$ cat src/rtl/dpram_arb_pkg.sv
// Shared types for the dual-port RAM arbiter: core index, port select and
// the modulo-NCORE pointer increment.
package dpram_arb_pkg;

   // Sized for the largest supported cluster so every instance shares one index type.
   localparam int unsigned MaxCore = 8;
   localparam int unsigned IdxW    = $clog2(MaxCore);

   typedef logic [IdxW-1:0] core_idx_t;

   typedef enum logic [1:0] {PORT_NONE, PORT_A, PORT_B} port_sel_t;

   function automatic core_idx_t idx_inc(input core_idx_t idx, input int unsigned n);
      int unsigned nxt;
      nxt = 32'(idx) + 32'd1;
      return (nxt >= n) ? '0 : core_idx_t'(nxt);
   endfunction

endpackage

$ cat src/rtl/rr_dual_pick.sv
// Combinational round-robin picker that finds up to two winners per cycle and
// skips a second writer that targets the same address as the port-A writer.
module rr_dual_pick
   import dpram_arb_pkg::*;
#(
   parameter int unsigned NCORE = 2,
   parameter int unsigned AW    = 8
) (
   input  logic                en_i,
   input  core_idx_t           ptr_i,
   input  logic [NCORE-1:0]    req_i,
   input  logic [NCORE-1:0]    we_i,
   input  logic [NCORE*AW-1:0] addr_i,
   output core_idx_t           idx_a_o,
   output logic                vld_a_o,
   output core_idx_t           idx_b_o,
   output logic                vld_b_o,
   output logic                conflict_o
);

   int unsigned   pos;
   logic          a_we;
   logic [AW-1:0] a_addr;

   always_comb begin
      idx_a_o    = '0;
      vld_a_o    = 1'b0;
      idx_b_o    = '0;
      vld_b_o    = 1'b0;
      conflict_o = 1'b0;
      pos        = 0;
      a_we       = 1'b0;
      a_addr     = '0;
      for (int k = 0; k < NCORE; k++) begin
         pos = (32'(ptr_i) + 32'(k)) % NCORE;
         for (int j = 0; j < NCORE; j++) begin
            if (en_i && pos == 32'(j) && req_i[j]) begin
               if (!vld_a_o) begin
                  vld_a_o = 1'b1;
                  idx_a_o = core_idx_t'(j);
                  a_we    = we_i[j];
                  a_addr  = addr_i[j*AW +: AW];
               end else if (!vld_b_o) begin
                  // Same-address write pair: the later core loses and retries.
                  if (a_we && we_i[j] && a_addr == addr_i[j*AW +: AW]) begin
                     conflict_o = 1'b1;
                  end else begin
                     vld_b_o = 1'b1;
                     idx_b_o = core_idx_t'(j);
                  end
               end
            end
         end
      end
   end

endmodule

$ cat src/rtl/dpram_port_arb.sv
// Front end that shares one true dual-port RAM among NCORE cores: two grants
// per cycle, read return tagging, mixed-port write forwarding, conflict count.
module dpram_port_arb
   import dpram_arb_pkg::*;
#(
   parameter int unsigned NCORE = 2,
   parameter int unsigned AW    = 8,
   parameter int unsigned DW    = 16,
   parameter int unsigned CNTW  = 16
) (
   input  logic                clk,
   input  logic                rst,
   input  logic [NCORE-1:0]    req,
   input  logic [NCORE-1:0]    we,
   input  logic [NCORE*AW-1:0] addr,
   input  logic [NCORE*DW-1:0] wdata,
   output logic [NCORE-1:0]    gnt,
   output logic [NCORE-1:0]    rvalid,
   output logic [NCORE*DW-1:0] rdata,
   output logic [AW-1:0]       ram_addr_a,
   output logic [AW-1:0]       ram_addr_b,
   output logic [DW-1:0]       ram_data_a,
   output logic [DW-1:0]       ram_data_b,
   output logic                ram_we_a,
   output logic                ram_we_b,
   input  logic [DW-1:0]       ram_q_a,
   input  logic [DW-1:0]       ram_q_b,
   output logic [CNTW-1:0]     conflict_cnt
);

   core_idx_t       rr_ptr_q, rr_ptr_d;
   core_idx_t       idx_a, idx_b;
   logic            vld_a, vld_b, conflict;
   port_sel_t       core_port [NCORE];

   logic            rd_a_q, rd_a_d, rd_b_q, rd_b_d;
   core_idx_t       own_a_q, own_b_q;
   logic            fwd_a_q, fwd_a_d, fwd_b_q, fwd_b_d;
   logic [DW-1:0]   fwd_data_a_q, fwd_data_b_q;
   logic [CNTW-1:0] cnt_q, cnt_d;
   logic [DW-1:0]   hold_q [NCORE];
   logic [DW-1:0]   rdata_lane [NCORE];

   // Holding the picker disabled in reset keeps grants and RAM writes low.
   rr_dual_pick #(
      .NCORE (NCORE),
      .AW    (AW)
   ) u_pick (
      .en_i       (rst),
      .ptr_i      (rr_ptr_q),
      .req_i      (req),
      .we_i       (we),
      .addr_i     (addr),
      .idx_a_o    (idx_a),
      .vld_a_o    (vld_a),
      .idx_b_o    (idx_b),
      .vld_b_o    (vld_b),
      .conflict_o (conflict)
   );

   always_comb begin
      ram_addr_a = '0;
      ram_data_a = '0;
      ram_we_a   = 1'b0;
      ram_addr_b = '0;
      ram_data_b = '0;
      ram_we_b   = 1'b0;
      gnt        = '0;
      for (int i = 0; i < NCORE; i++) begin
         core_port[i] = PORT_NONE;
         if (vld_a && idx_a == core_idx_t'(i)) begin
            ram_addr_a   = addr[i*AW +: AW];
            ram_data_a   = wdata[i*DW +: DW];
            ram_we_a     = we[i];
            core_port[i] = PORT_A;
         end
         if (vld_b && idx_b == core_idx_t'(i)) begin
            ram_addr_b   = addr[i*AW +: AW];
            ram_data_b   = wdata[i*DW +: DW];
            ram_we_b     = we[i];
            core_port[i] = PORT_B;
         end
         gnt[i] = (core_port[i] != PORT_NONE);
      end
   end

   always_comb begin
      rr_ptr_d = rr_ptr_q;
      if (vld_a) rr_ptr_d = idx_inc(vld_b ? idx_b : idx_a, NCORE);
      rd_a_d  = vld_a && !ram_we_a;
      rd_b_d  = vld_b && !ram_we_b;
      fwd_a_d = rd_a_d && ram_we_b && (ram_addr_a == ram_addr_b);
      fwd_b_d = rd_b_d && ram_we_a && (ram_addr_a == ram_addr_b);
      cnt_d   = cnt_q;
      if (conflict && cnt_q != '1) cnt_d = cnt_q + 1'b1;
   end

   always_ff @(posedge clk or negedge rst) begin
      if (!rst) begin
         rr_ptr_q     <= '0;
         rd_a_q       <= 1'b0;
         rd_b_q       <= 1'b0;
         own_a_q      <= '0;
         own_b_q      <= '0;
         fwd_a_q      <= 1'b0;
         fwd_b_q      <= 1'b0;
         fwd_data_a_q <= '0;
         fwd_data_b_q <= '0;
         cnt_q        <= '0;
         for (int i = 0; i < NCORE; i++) hold_q[i] <= '0;
      end else begin
         rr_ptr_q     <= rr_ptr_d;
         rd_a_q       <= rd_a_d;
         rd_b_q       <= rd_b_d;
         own_a_q      <= idx_a;
         own_b_q      <= idx_b;
         fwd_a_q      <= fwd_a_d;
         fwd_b_q      <= fwd_b_d;
         fwd_data_a_q <= ram_data_b;
         fwd_data_b_q <= ram_data_a;
         cnt_q        <= cnt_d;
         for (int i = 0; i < NCORE; i++) hold_q[i] <= rdata_lane[i];
      end
   end

   always_comb begin
      rvalid = '0;
      rdata  = '0;
      for (int i = 0; i < NCORE; i++) begin
         rdata_lane[i] = hold_q[i];
         if (rd_a_q && own_a_q == core_idx_t'(i)) begin
            rvalid[i]     = 1'b1;
            rdata_lane[i] = fwd_a_q ? fwd_data_a_q : ram_q_a;
         end
         if (rd_b_q && own_b_q == core_idx_t'(i)) begin
            rvalid[i]     = 1'b1;
            rdata_lane[i] = fwd_b_q ? fwd_data_b_q : ram_q_b;
         end
         rdata[i*DW +: DW] = rdata_lane[i];
      end
   end

   assign conflict_cnt = cnt_q;

endmodule
$ cat config.mk
export PLATFORM = ihp-sg13g2
export DESIGN_NAME = dpram_port_arb
export DESIGN_NICKNAME = d
export VERILOG_FILES = /design/src/rtl/dpram_arb_pkg.sv /design/src/rtl/rr_dual_pick.sv /design/src/rtl/dpram_port_arb.sv
export SDC_FILE = /design/constraint.sdc
export NUM_CORES = 1
export LEC_CHECK = 0
export BUFFER_PORTS_ARGS = -buffer_cell sg13g2_buf_2
export CELL_PAD_IN_SITES_DETAIL_PLACEMENT = 0
export CELL_PAD_IN_SITES_GLOBAL_PLACEMENT = 1
export CORE_ASPECT_RATIO = 1.25
export CORE_MARGIN = 35
export CORE_UTILIZATION = 40
export CTS_CLUSTER_SIZE = 5
export DETAILED_ROUTE_END_ITERATION = 16
export PLACE_DENSITY = 0.86
export SYNTH_ARGS = -nofsm -noshare
export SYNTH_HDL_FRONTEND = slang
export SYNTH_SLANG_ARGS = --single-unit
$ cat constraint.sdc
create_clock -name clk -period 2 [get_ports clk]
set_clock_uncertainty 0.1 [all_clocks]
set_input_delay 0.2 -clock clk [delete_from_list [all_inputs] [get_ports clk]]
set_output_delay 0.2 -clock clk [all_outputs]
set_load 0.005 [all_outputs]
=== Word-level counts from Yosys, hierarchy flattened ===
Cells that the tools add are included.

* Output and inout bits: 102
* Input bits: 86
* Logic and storage cells: 145
* Flip-flop bits (word level): 91

* Eq/ne operators: 9
* Reductions and logical operators: 39
* Multiplexer cells: 81
* $add $sub $neg: 3
* $lt $le $gt $ge: 1

{| class="wikitable"
|+ Operators with widths
! kind !! count
|-
| two-way mux 16 bit || 10
|-
| two-way mux 8 bit || 9
|-
| logical NOT 32 bit || 2
|-
| two-way mux 3 bit || 16
|-
| two-way mux 1 bit || 44
|-
| == test 8 bit || 4
|-
| logical AND 1 bit || 29
|-
| adder 16 x 1 -> 16 bit, second input constant || 1
|-
| inequality test 16 bit, second input constant || 1
|-
| == test 3 x 1 -> 1 bit, second input constant || 4
|-
| logical NOT 3 bit || 4
|-
| adder 3 x 1 -> 4 bit, second input constant || 1
|-
| greater-or-equal comparator 4 x 2 -> 1 bit, second input constant || 1
|-
| two-way mux 2 bit || 2
|-
| nonzero test 2 bit || 2
|-
| logical NOT 1 bit || 2
|-
| adder 1 bit, second input constant || 1
|}

=== Logic depth before layout (Yosys ltp) ===
Gate-level depths: netlist of run 1.

* Word-level depth: 25
* Mapped depth: 12
* Mapped depth without buffers: 8

=== By module ===
Synthesis of run 1 repeated with hierarchy kept, for this count alone.

* Cells, all modules: 569
* Area total of the unflattened synthesis: 9509.2 µm²

{| class="wikitable"
|+ By module, submodules not included
! module !! sequential area each (µm²) !! instances !! cells an instance !! area each (µm²)
|-
| dpram_port_arb || 4458.0 || 1 || 495 || 8816.1
|-
| rr_dual_pick || 0.0 || 1 || 74 || 693.1
|}

=== Worst setup path after synthesis of run 1 ===
Ideal clock, no wire load.

* Path kind: in2reg
* Start point: in addr[0]
* End point: reg cnt_q[13] (netlist: conflict_cnt[13])
* Stages: 10
* Slack: 0.419 ns
* Data arrival time: 1.357 ns
* Setup time: 0.123 ns
* Data required time: 1.777 ns
* Buffers on the path: 2
* Cell sequence: buf_8 > nand2b_1 > nand4_1 > a221oi_1 > a21o_2 > nand4_1 > a21o_1 > buf_4 > or3_2 > xnor2_1

* Cells in the longest elaborated chain, start to end: 15
* Elaborated cells between the ends (all ways): 30
* Classes of those cells: eq/ne (3); mux (23); reduce/logical (4)

{| class="wikitable"
|+ RTL lines
! element !! RTL line !! text
|-
| from (decl) || dpram_port_arb.sv:15 || <nowiki>input logic [NCORE*AW-1:0] addr,</nowiki>
|-
| two-way mux 8 bit || rr_dual_pick.sv:37 || <nowiki>if (en_i && pos == 32'(j) && req_i[j]) begin</nowiki>
|-
| == test 8 bit || rr_dual_pick.sv:45 || <nowiki>if (a_we && we_i[j] && a_addr == addr_i[j*AW +: AW]) begin</nowiki>
|-
| logical AND 1 bit || rr_dual_pick.sv:45 ||
|-
| two-way mux 1 bit || rr_dual_pick.sv:45 ||
|-
| two-way mux 1 bit || rr_dual_pick.sv:38 || <nowiki>if (!vld_a_o) begin</nowiki>
|-
| two-way mux 1 bit || rr_dual_pick.sv:37 ||
|-
| two-way mux 1 bit || rr_dual_pick.sv:45 ||
|-
| two-way mux 1 bit || rr_dual_pick.sv:43 || <nowiki>end else if (!vld_b_o) begin</nowiki>
|-
| two-way mux 1 bit || rr_dual_pick.sv:38 ||
|-
| two-way mux 1 bit || rr_dual_pick.sv:37 ||
|-
| two-way mux 1 bit || rr_dual_pick.sv:45 ||
|-
| two-way mux 1 bit || rr_dual_pick.sv:43 ||
|-
| two-way mux 1 bit || rr_dual_pick.sv:38 ||
|-
| two-way mux 1 bit * || rr_dual_pick.sv:37 ||
|-
| logical AND 1 bit * || dpram_port_arb.sv:95 || <nowiki>if (conflict && cnt_q != '1) cnt_d = cnt_q + 1'b1;</nowiki>
|-
| to (signal assigned) || dpram_port_arb.sv:121 || <nowiki>cnt_q <= cnt_d;</nowiki>
|-
| to (decl) || dpram_port_arb.sv:40 || <nowiki>logic [CNTW-1:0] cnt_q, cnt_d;</nowiki>
|}

Mark *: on every way between the ends. The rest lies on a longest branch, timed or not.
A chain may end at the register's enable or synchronous reset.

=== Final worst setup path of run 1 ===
* Start point: reg rr_ptr_q[0]
* End point: out ram_data_b[6]

* Cells in the longest elaborated chain, start to end: 21
* Elaborated cells between the ends (all ways): 61
* Classes of those cells: add/sub (1); eq/ne (4); mux (37); reduce/logical (19)

{| class="wikitable"
|+ RTL lines
! element !! RTL line !! text
|-
| from (decl) || dpram_port_arb.sv:31 || <nowiki>core_idx_t rr_ptr_q, rr_ptr_d;</nowiki>
|-
| from (signal assigned) || dpram_port_arb.sv:112 || <nowiki>rr_ptr_q <= rr_ptr_d;</nowiki>
|-
| logical NOT 32 bit || rr_dual_pick.sv:37 ||
|-
| logical AND 1 bit (2 in series) || rr_dual_pick.sv:37 ||
|-
| two-way mux 8 bit or two-way mux 1 bit (tied branches) || rr_dual_pick.sv:37 ||
|-
| == test 8 bit or logical AND 1 bit (tied branches) || rr_dual_pick.sv:45 ||
|-
| logical AND 1 bit || rr_dual_pick.sv:45 ||
|-
| two-way mux 1 bit || rr_dual_pick.sv:45 ||
|-
| two-way mux 3 bit || rr_dual_pick.sv:38 ||
|-
| two-way mux 3 bit || rr_dual_pick.sv:37 ||
|-
| [... 4 more ...] || - ||
|-
| two-way mux 3 bit || rr_dual_pick.sv:45 ||
|-
| two-way mux 3 bit || rr_dual_pick.sv:43 ||
|-
| two-way mux 3 bit || rr_dual_pick.sv:38 ||
|-
| two-way mux 3 bit || rr_dual_pick.sv:37 ||
|-
| logical NOT 3 bit || dpram_port_arb.sv:77 || <nowiki>if (vld_b && idx_b == core_idx_t'(i)) begin</nowiki>
|-
| logical AND 1 bit || dpram_port_arb.sv:77 ||
|-
| two-way mux 16 bit || dpram_port_arb.sv:77 ||
|-
| two-way mux 16 bit * || dpram_port_arb.sv:77 ||
|-
| to (decl) || dpram_port_arb.sv:23 || <nowiki>output logic [DW-1:0] ram_data_b,</nowiki>
|}

Marked as above.

==> metrics, run 1 <==
power share of the clock group 33.2%; Root Buffer buf_8; CP cell instances buf_8, nand2_1, a21oi_1, a21o_1, a21oi_2, buf_4, buf_1, a22oi_1, inv_2, buf_2; drt via density 6.05; Pleak between 700 and 800 nW; Avg Inst Size Synth 15.1 µm²; register area 4260 µm²; setup violators final 0; PD cells ~420 nW/µm²; first-pass GRT wire length roughly 41000 µm; Metal4 wire length 2000 µm; VDD IR max ~0.010 V; placer's final routability congestion estimate 0.552; Compound-Gate Fraction of Synth Area 19.0%; Hold Vio Cnt, Final 0; layout cell share with drive strength beyond 1 27.0%; area of the multi-input gates 4280 µm²; area of the core between 20000 and 25000 µm²; Worst-Skew Late Latency around 0.30 ns; flip-flop and latch count after synthesis 87; Gate power share 15.2%; Rows 45; Worst Path Buf+Inv 5; largest family of logic cells by synthesized area simple AND/OR/NAND/NOR gates; mux cell area share after synthesis 3.38%; # diodes 0; CTS tree done; gr usage total 7.47%; nets ~1000; crit path DAT 1.67 ns; Final TNS setup 0 ns; simple-gate share of the synthesized area about 20%; Initial Util between 40% and 50%; drt drc 0; Crit Path Category register to primary output; Layout area overhead 29.1%; outcome finished with violations; Hold Slack 0.0150 ns; Slew @ Worst Pin 0.298 ns; Critical Path Sink Type primary output; Routed Metal2 length 15500 µm; vias in the first global route 5410; pins over their fanout limit 1; CP delay by family, top buffers and inverters; register area share after synthesis 44.1%; Max-Cap Viols 0; failing checks max-fanout violations; Max Slew Vio Count 0; commonest non-fill, non-tap cell in the layout buf_2; Mapped Cells 639; initial antenna violation count 0; Worst EP required 1.70 ns; CTS Buf Count 17; RSZ-0062 raised after global routing yes; maximum clock insertion buffer count 2; DR WL/cell 32.1 µm; switching power 0.00102 W; Total Wirelength 29500 µm; H-tree levels 4; CP max stage delay between 0.2 and 0.25 ns; Die W 209 µm; Net Sw Frac 19.5%; port bufs between 150 and 200; slowest CP cell dfrbpq_2; antenna viol nets, final 0; Die H between 200 and 250 µm; Synth Flop Type dfrbpq_1; fin cells approximately 920; GRT overflow 0; Worst Hold Class input port to register; pin count of the biggest net entering global routing 17; synth warn 1; Max Fclk 509 MHz; total number of vias 5559; CP Launch Type register; Critical Path Fanout Max 8; number of I/O pins 188; # Taps 0; synthesized area 9670 µm²; Die Area between 50000 and 60000 µm²; relative slew slack approximately nine tenths; initial drt markers 483; Worst-path clk slew roughly 0.03 ns; Tmin final 1.97 ns; Final period util 98.3%; Metal3 WL 12000 µm; Final Power 0.00524 W; synthesized net count ~730; most frequent cells in the layout buf_2, buf_1, dfrbpq_1; internal power ~0.0042 W; CTS sink count 87; post-synthesis xor/xnor area fraction 1.95%; Util after Layout 52.9%; drt first pass iters 4; Layout fillers 1406; sequential power share 51.6%; dpl hpwl 25000 µm; distinct cell type count after synthesis 37; placed insts 871
==> final timing paths <==
check	from	end	slack (ns)	cells past startpoint
worst min register to register	conflict_cnt[3]$_DFFE_PN0P_	conflict_cnt[3]$_DFFE_PN0P_	0.18	1
max in group asynchronous	rst	fwd_data_b_q[6]$_DFF_PN0_	0.59	6
worst min-delay path	wdata[11]	fwd_data_b_q[11]$_DFF_PN0_	0.01	3
worst max register to register	rr_ptr_q[0]$_DFFE_PN0P_	fwd_b_q$_DFF_PN0_	0.09	9
min in group asynchronous	rst	rr_ptr_q[0]$_DFFE_PN0P_	0.43	3
worst max-delay path	rr_ptr_q[0]$_DFFE_PN0P_	ram_data_b[6]	0.03	10
==> cell usage after synthesis (18+ instances only) <==
library cell | count | share of area, %
a21oi_1 | 46 | 4.3
a22oi_1 | 52 | 5.8
and2_1 | 19 | 1.8
buf_1 | 29 | 2.2
dfrbpq_1 | 87 | 44
inv_1 | 68 | 3.8
mux2_1 | 18 | 3.4
nand2_1 | 73 | 5.5
nor2_1 | 28 | 2.1
nor2b_1 | 23 | 2.2
o21ai_1 | 64 | 6.0
==> area by class of cell <==
cell class / instances / area share (%)
Clock inverter: 9 / 0.392
Sequential cell: 87 / 34.2
Inverter: 68 / 3.01
Multi-Input combinational cell: 427 / 34.3
Timing Repair Buffer: 311 / 22.2
Clock buffer: 17 / 6.00
==> power groups by stage <==
stage	Clock (W)	Combinational [W]	Sequential, W
after CTS	0.00176	0.000802	0.00271
after global routing	0.00183	0.000885	0.00272
final	0.00174	0.000796	0.00271
after global placement	0	0.000773	0.00272
after floorplan	0	0.000387	0.00270
after detailed placement	0	0.000781	0.00272
==> flip-flops by register name, indices dropped and copies added (netlist names) <==
signal	count
hold_q	32
rd_b_q	1
fwd_data_a_q	16
own_a_q	1
fwd_data_b_q	16
fwd_b_q	1
rr_ptr_q	1
own_b_q	1
conflict_cnt	16
fwd_a_q	1
rd_a_q	1
==> worst reg2reg max path, delay by kind of cell, from the launching register on <==
kind | cells | stage delay [ns]
flip-flops | 1 | 0.21
buffers and inverters | 1 | 0.13
AO/OA/AOI/OAI | 2 | 0.48
multiplexers | 1 | 0.16
AND/OR/NAND/NOR | 5 | 0.69
==> kinds of logic after synthesis <==
| family | count (synthesis) |
|---|---|
| DFF | 87 |
| AOI/OAI and AO/OA | 182 |
| buffers and inverters | 125 |
| and+or+nand+nor | 214 |
| xor gates and xnor gates | 13 |
| muxes | 18 |
==> stage by stage <==
stage	cell area (µm²)	setup WS, ns
2_1_floorplan	9670	0.419
3_3_place_gp	11400	-0.0407
3_5_place_dp	11400	-0.0501
5_1_grt	12500	-0.0979
6_report	12500	0.0344
4_1_cts	12400	0.00416
==> layer usage <==
layer | up-vias | part of all wire, % | global-route usage [%]
Metal1 | 2795 | - | -
Metal3 | 246 | 41 | 10.9
Metal4 | 3 | 6.8 | 0.233
Metal5 | - | 0.058 | 0
Metal2 | 2515 | 52 | 19.9
==> repair_timing <==
action / CTS / global route
hold endpoints to repair: 7 / 0
gates resized for setup: 7 / 8
endpoints found under the setup margin: 21 / 33
hold buffers: 6 / 0
pin swaps: 3 / 13
setup buffers: 6 / 11
No activity file was read; power rests on OpenSTA's default activity.
==> inputs of run 2 (changes only) <==
Settings changed: CELL_PAD_IN_SITES_DETAIL_PLACEMENT 0 to 1.
==> run 2 against run 1 <==
Against the previous run: the run still ends with max-fanout violations unresolved; wire length grew 14%; die area is the same; via count grew 6.9%; clock power is essentially flat; first-iteration DRC count grew 8.7%; global-route usage grew 0.97 points; utilization grew 0.74 points; worst hold slack gained 0.0056 ns; clock-buffer cell count is the same; worst setup slack lost 0.033 ns.
==> metrics, run 2 (synthesis gave the netlist of run 1 again) <==
CP Launch Type register; drt first pass iters 5; pin count of the biggest net entering global routing 17; min setup slack post-route 0.00133 ns; Max Fclk roughly 500 MHz; # Taps 0; Rows 45; initial antenna violation count 0; Critical Path Sink Type primary output; Worst EP required between 1.5 and 2 ns; Metal3 WL 12900 µm; Root Buffer buf_8; commonest non-fill, non-tap cell in the layout buf_2; Die W 209 µm; CTS Buf Count 17; drt drc 0; dpl ws -0.0767 ns; antenna viol nets, final 0; most frequent cells in the layout buf_2, buf_1, dfrbpq_1; area of the core 23600 µm²; Slew @ Worst Pin ~0.29 ns; Worst Hold Class input port to register; Die H around 240 µm; H-tree levels 4; DR WL/cell around 36 µm; hold path depth 2; port bufs ~190; number of I/O pins between 150 and 200; Initial Util between 40% and 50%; dpl hpwl 27200 µm; relative slew slack 88.4%; # diodes 0; Register-to-Register Path Depth 10; failing checks max-fanout violations; nets 1009; Worst-Skew Late Latency 0.30 ns; setup violators final 0; Final Power 0.00530 W; number of flip-flops in the largest register 32; gr usage total 8.43%; PD cells 419 nW/µm²; first-pass GRT wire length 46600 µm; Metal4 wire length between 2000 and 2500 µm; total number of vias 5942; Hold Vio Cnt, Final 0; Final TNS setup 0 ns; placer's final routability congestion estimate 0.552; crit path DAT 1.70 ns; Util after Layout between 50% and 60%; CTS tree done; Tmin final approximately 2.0 ns; Pleak about 670 nW; Crit Path Category register to primary output; Layout area overhead 30.9%; maximum clock insertion buffer count 2; initial drt markers 525; pins over their fanout limit 1; Routed Metal2 length 18500 µm; Critical Path Fanout Max 8; GRT overflow 0; Final period util 99.9%; Max-Cap Viols 0; VDD IR max 0.00718 V; drt via density 6.39; RSZ-0062 raised after global routing yes; Total Wirelength 33700 µm; Worst-path clk slew 0.03 ns; CTS sink count 87; layout cell share with drive strength beyond 1 27.1%; Most flops, register hold_q; Max Slew Vio Count 0; outcome finished with violations; Hold Slack just over 0.02 ns; Die Area 51000 µm²; vias in the first global route 5821
run 2: changes by cell type in the layout (fill, tap and decap cells not counted):
cell	change
buf_2	-2
buf_16	+1
a21o_1	-2
nand2b_2	+1
buf_8	+3
a21o_2	+2
buf_4	-1
nand2b_1	-1
buf_1	+9
dlygate4sd3_1	+1
run 2: critical path, stage by stage (launching register included):
cell and delay, ns:
dfrbpq_2 0.22, buf_8 0.10, nand3_1 0.12, o21ai_1 0.13, o21ai_1 0.11, a21o_1 0.14
a21oi_2 0.11, buf_8 0.12, buf_16 0.08, a22oi_1 0.09, inv_2 0.07, buf_2 0.10
run 2: path summary, 6_finish.rpt:
path                                        startpoint                           to  slack (ns)
setup / recovery               rr_ptr_q[0]$_DFFE_PN0P_                ram_data_b[3]       0.001
hold / removal                                   we[0]             rd_b_q$_DFF_PN0_        0.02
setup reg to reg               rr_ptr_q[0]$_DFFE_PN0P_            fwd_a_q$_DFF_PN0_        0.08
hold reg to reg            conflict_cnt[3]$_DFFE_PN0P_  conflict_cnt[3]$_DFFE_PN0P_        0.19
max in group asynchronous                          rst    fwd_data_b_q[6]$_DFF_PN0_        0.55
min in group asynchronous                          rst      rr_ptr_q[0]$_DFFE_PN0P_        0.44
run 2: final cells by class:
cell class / instances / area (µm²)
repair buffers: 322 / 2930
multi-input cells: 427 / 4290
clock inverters: 9 / 49.0
flip-flops and latches: 87 / 4260
clock buffers: 17 / 749
fillers: 1697 / 10900
inverters: 68 / 376
run 2: through the flow:
step / area (µm²) / std cells
5_1_grt: 12700 / 930
6_report: 12700 / 930
3_3_place_gp: 11400 / 871
3_5_place_dp: 11400 / 871
2_1_floorplan: 9670 / 639
4_1_cts: 12400 / 908
run 2: timing repair:
action                     4_1_cts  5_1_grt
pin swaps                        4       20
hold buffers                     5        2
cloned                           0        0
setup buffers                    6       21
resized for setup                9       16
hold endpoints to repair         7        2
setup endpoints to repair       23       38
run 2: power by group:
part           internal (W)  switching (W)  total, W
combinational      0.000376       0.000462  0.000838
clock               0.00121       0.000544   0.00175
sequential          0.00264      0.0000666   0.00271
total               0.00423        0.00107   0.00530
run 2: metal layers:
metal	up-vias	global-route usage, %	part of all wire (%)
Metal3	263	11.3	38
Metal5	-	0	0.0030
Metal2	2851	23.1	55
Metal1	2826	-	-
Metal4	2	0.827	6.9
==> inputs of run 3 (changes only) <==
==> constraint.sdc (replaced) <==
create_clock -name clk -period 2 [get_ports clk]
set_clock_uncertainty 0.1 [all_clocks]
set_input_delay 0.3 -clock clk [delete_from_list [all_inputs] [get_ports clk]]
set_output_delay 0.3 -clock clk [all_outputs]
set_load 0.005 [all_outputs]
==> run 3 against run 2 <==
Against the previous run: the run ends with max-fanout violations, negative setup slack unresolved; total power grew 0.83%; critical path depth is the same; final cell count grew 1.8%; cell area grew 1.5%; global-route usage shrank 0.12 points; non-clock buffer count grew 17; via count grew 0.50%; largest cell class unchanged.
==> metrics, run 3 (synthesis gave the netlist of run 1 again) <==
Die Area 51000 µm²; Util after Layout 54.5%; outcome finished with violations; Initial Util 41.0%; placed insts 885; Net Sw Frac around 21%; fin cells 947; Max Slew Vio Count 0; number of I/O pins 188; Final period util 105%; most frequent cells in the layout buf_2, buf_1, dfrbpq_1; Worst Hold Class input port to register; Metal3 WL 12800 µm; GRT overflow 0; Slew @ Worst Pin around 0.27 ns; pins over their fanout limit 1; Die H 244 µm; layout cell share with drive strength beyond 1 28.7%; Worst-Skew Late Latency 0.30 ns; RSZ-0062 raised after global routing yes; Gate power share 16.2%; drt first pass iters 5; dpl hpwl 27500 µm; H-tree levels 4; initial drt markers between 500 and 600; CP Launch Type register; Final TNS setup -1.07 ns; initial antenna violation count 0; Die W between 200 and 250 µm; CTS tree done; hold_buf cts 0; maximum clock insertion buffer count 2; Layout area overhead 32.9%; min setup slack post-route -0.0962 ns; crit path DAT 1.70 ns; vias in the first global route roughly 5700; Max-Cap Viols 0; Crit Path Category register to primary output; nets 1026; CTS sink count 87; commonest non-fill, non-tap cell in the layout buf_2; Hold Vio Cnt, Final 0; failing checks max-fanout violations, negative setup slack; Max Fclk roughly 480 MHz; relative slew slack roughly 90%; Critical Path Sink Type primary output; port bufs 187; Metal4 wire length around 1800 µm; hold path depth 3; DR WL/cell 36.0 µm; area of the core 23600 µm²; drt drc 0; sequential power share 50.7%; Total Wirelength 34100 µm; number of flip-flops in the largest register 32; pin count of the biggest net entering global routing 17; Worst EP required 1.60 ns; setup violators final 22; total number of vias 5972; Most flops, register hold_q; VDD IR max 0.0103 V; Critical Path Fanout Max 7; CTS Buf Count 17; antenna viol nets, final 0; Worst-path clk slew 0.03 ns; Routed Metal2 length 19500 µm; first-pass GRT wire length approximately 46000 µm; Register-to-Register Path Depth 11; top sig layer Metal5; dpl ws -0.216 ns; gr usage total 8.31%; switching power 0.00110 W; Root Buffer buf_8; internal power 0.00424 W; placer's final routability congestion estimate roughly 0.55; Tmin final 2.10 ns; Pleak between 600 and 700 nW; PD cells 416 nW/µm²; drt via density 6.31; Rows 45; power share of the clock group 33.1%; # diodes 0; # Taps 0
==> run 3: cell types whose count changed in the layout (fill, tap and decap cells not counted), sizes merged <==
cell / delta
buf: +24
dlygate4sd3: -7
==> run 3: final timing paths <==
path	startpoint	to	slack (ns)
max in group asynchronous	rst	conflict_cnt[4]$_DFFE_PN0P_	0.24
worst max-delay path	rr_ptr_q[0]$_DFFE_PN0P_	ram_data_b[9]	-0.1
worst max register to register	rr_ptr_q[0]$_DFFE_PN0P_	conflict_cnt[9]$_DFFE_PN0P_	0.10
worst min register to register	conflict_cnt[9]$_DFFE_PN0P_	conflict_cnt[9]$_DFFE_PN0P_	0.19
worst min-delay path	wdata[15]	fwd_data_a_q[15]$_DFF_PN0_	0.11
min in group asynchronous	rst	fwd_data_b_q[11]$_DFF_PN0_	0.25
==> run 3: timing repair <==
item | CTS | global route
endpoints found under the setup margin | 37 | 45
setup buffers | 14 | 23
resized for setup | 12 | 26
pin swaps | 10 | 27
==> run 3: worst max-delay path, stage by stage, from the launching register on <==
cell	delay, ns
dfrbpq_2	0.22
buf_1	0.09
nand3_1	0.10
nand3_1	0.08
and4_1	0.18
nor2b_2	0.14
a21oi_2	0.12
buf_8	0.12
buf_8	0.08
a22oi_1	0.10
inv_1	0.08
buf_2	0.10
==> run 3: area by class of cell <==
class                           instances  area [µm²]
Fill cell                            1667       10700
Multi-Input combinational cell        427        4310
Sequential cell                        87        4260
Timing Repair Buffer                  339        3090
Clock buffer                           17         749
Inverter                               68         386
Clock inverter                          9        49.0
==> run 3: power groups by stage <==
stage | logic, W | clock network [W] | registers [W]
after floorplan | 0.000387 | 0 | 0.00270
after global routing | 0.000953 | 0.00184 | 0.00272
after global placement | 0.000801 | 0 | 0.00272
after CTS | 0.000846 | 0.00178 | 0.00271
after detailed placement | 0.000824 | 0 | 0.00273
final | 0.000868 | 0.00177 | 0.00271
==> run 3: routing by layer <==
metal	GRT usage, %	vias up
Metal1	-	2849
Metal2	23.3	2875
Metal3	11.1	246
Metal4	0.276	2
Metal5	0	-
==> run 3: through the flow <==
| stage | area [µm²] | total power [W] | hold slack (ns) |
|---|---|---|---|
| CTS | 12600 | 0.00533 | 0.0842 |
| finish | 12800 | 0.00535 | 0.106 |
| detailed placement | 11600 | 0.00355 | 0.191 |
| global placement | 11600 | 0.00352 | 0.177 |
| global route | 12800 | 0.00552 | 0.0859 |
| floorplan | 9670 | 0.00309 | 0.172 |
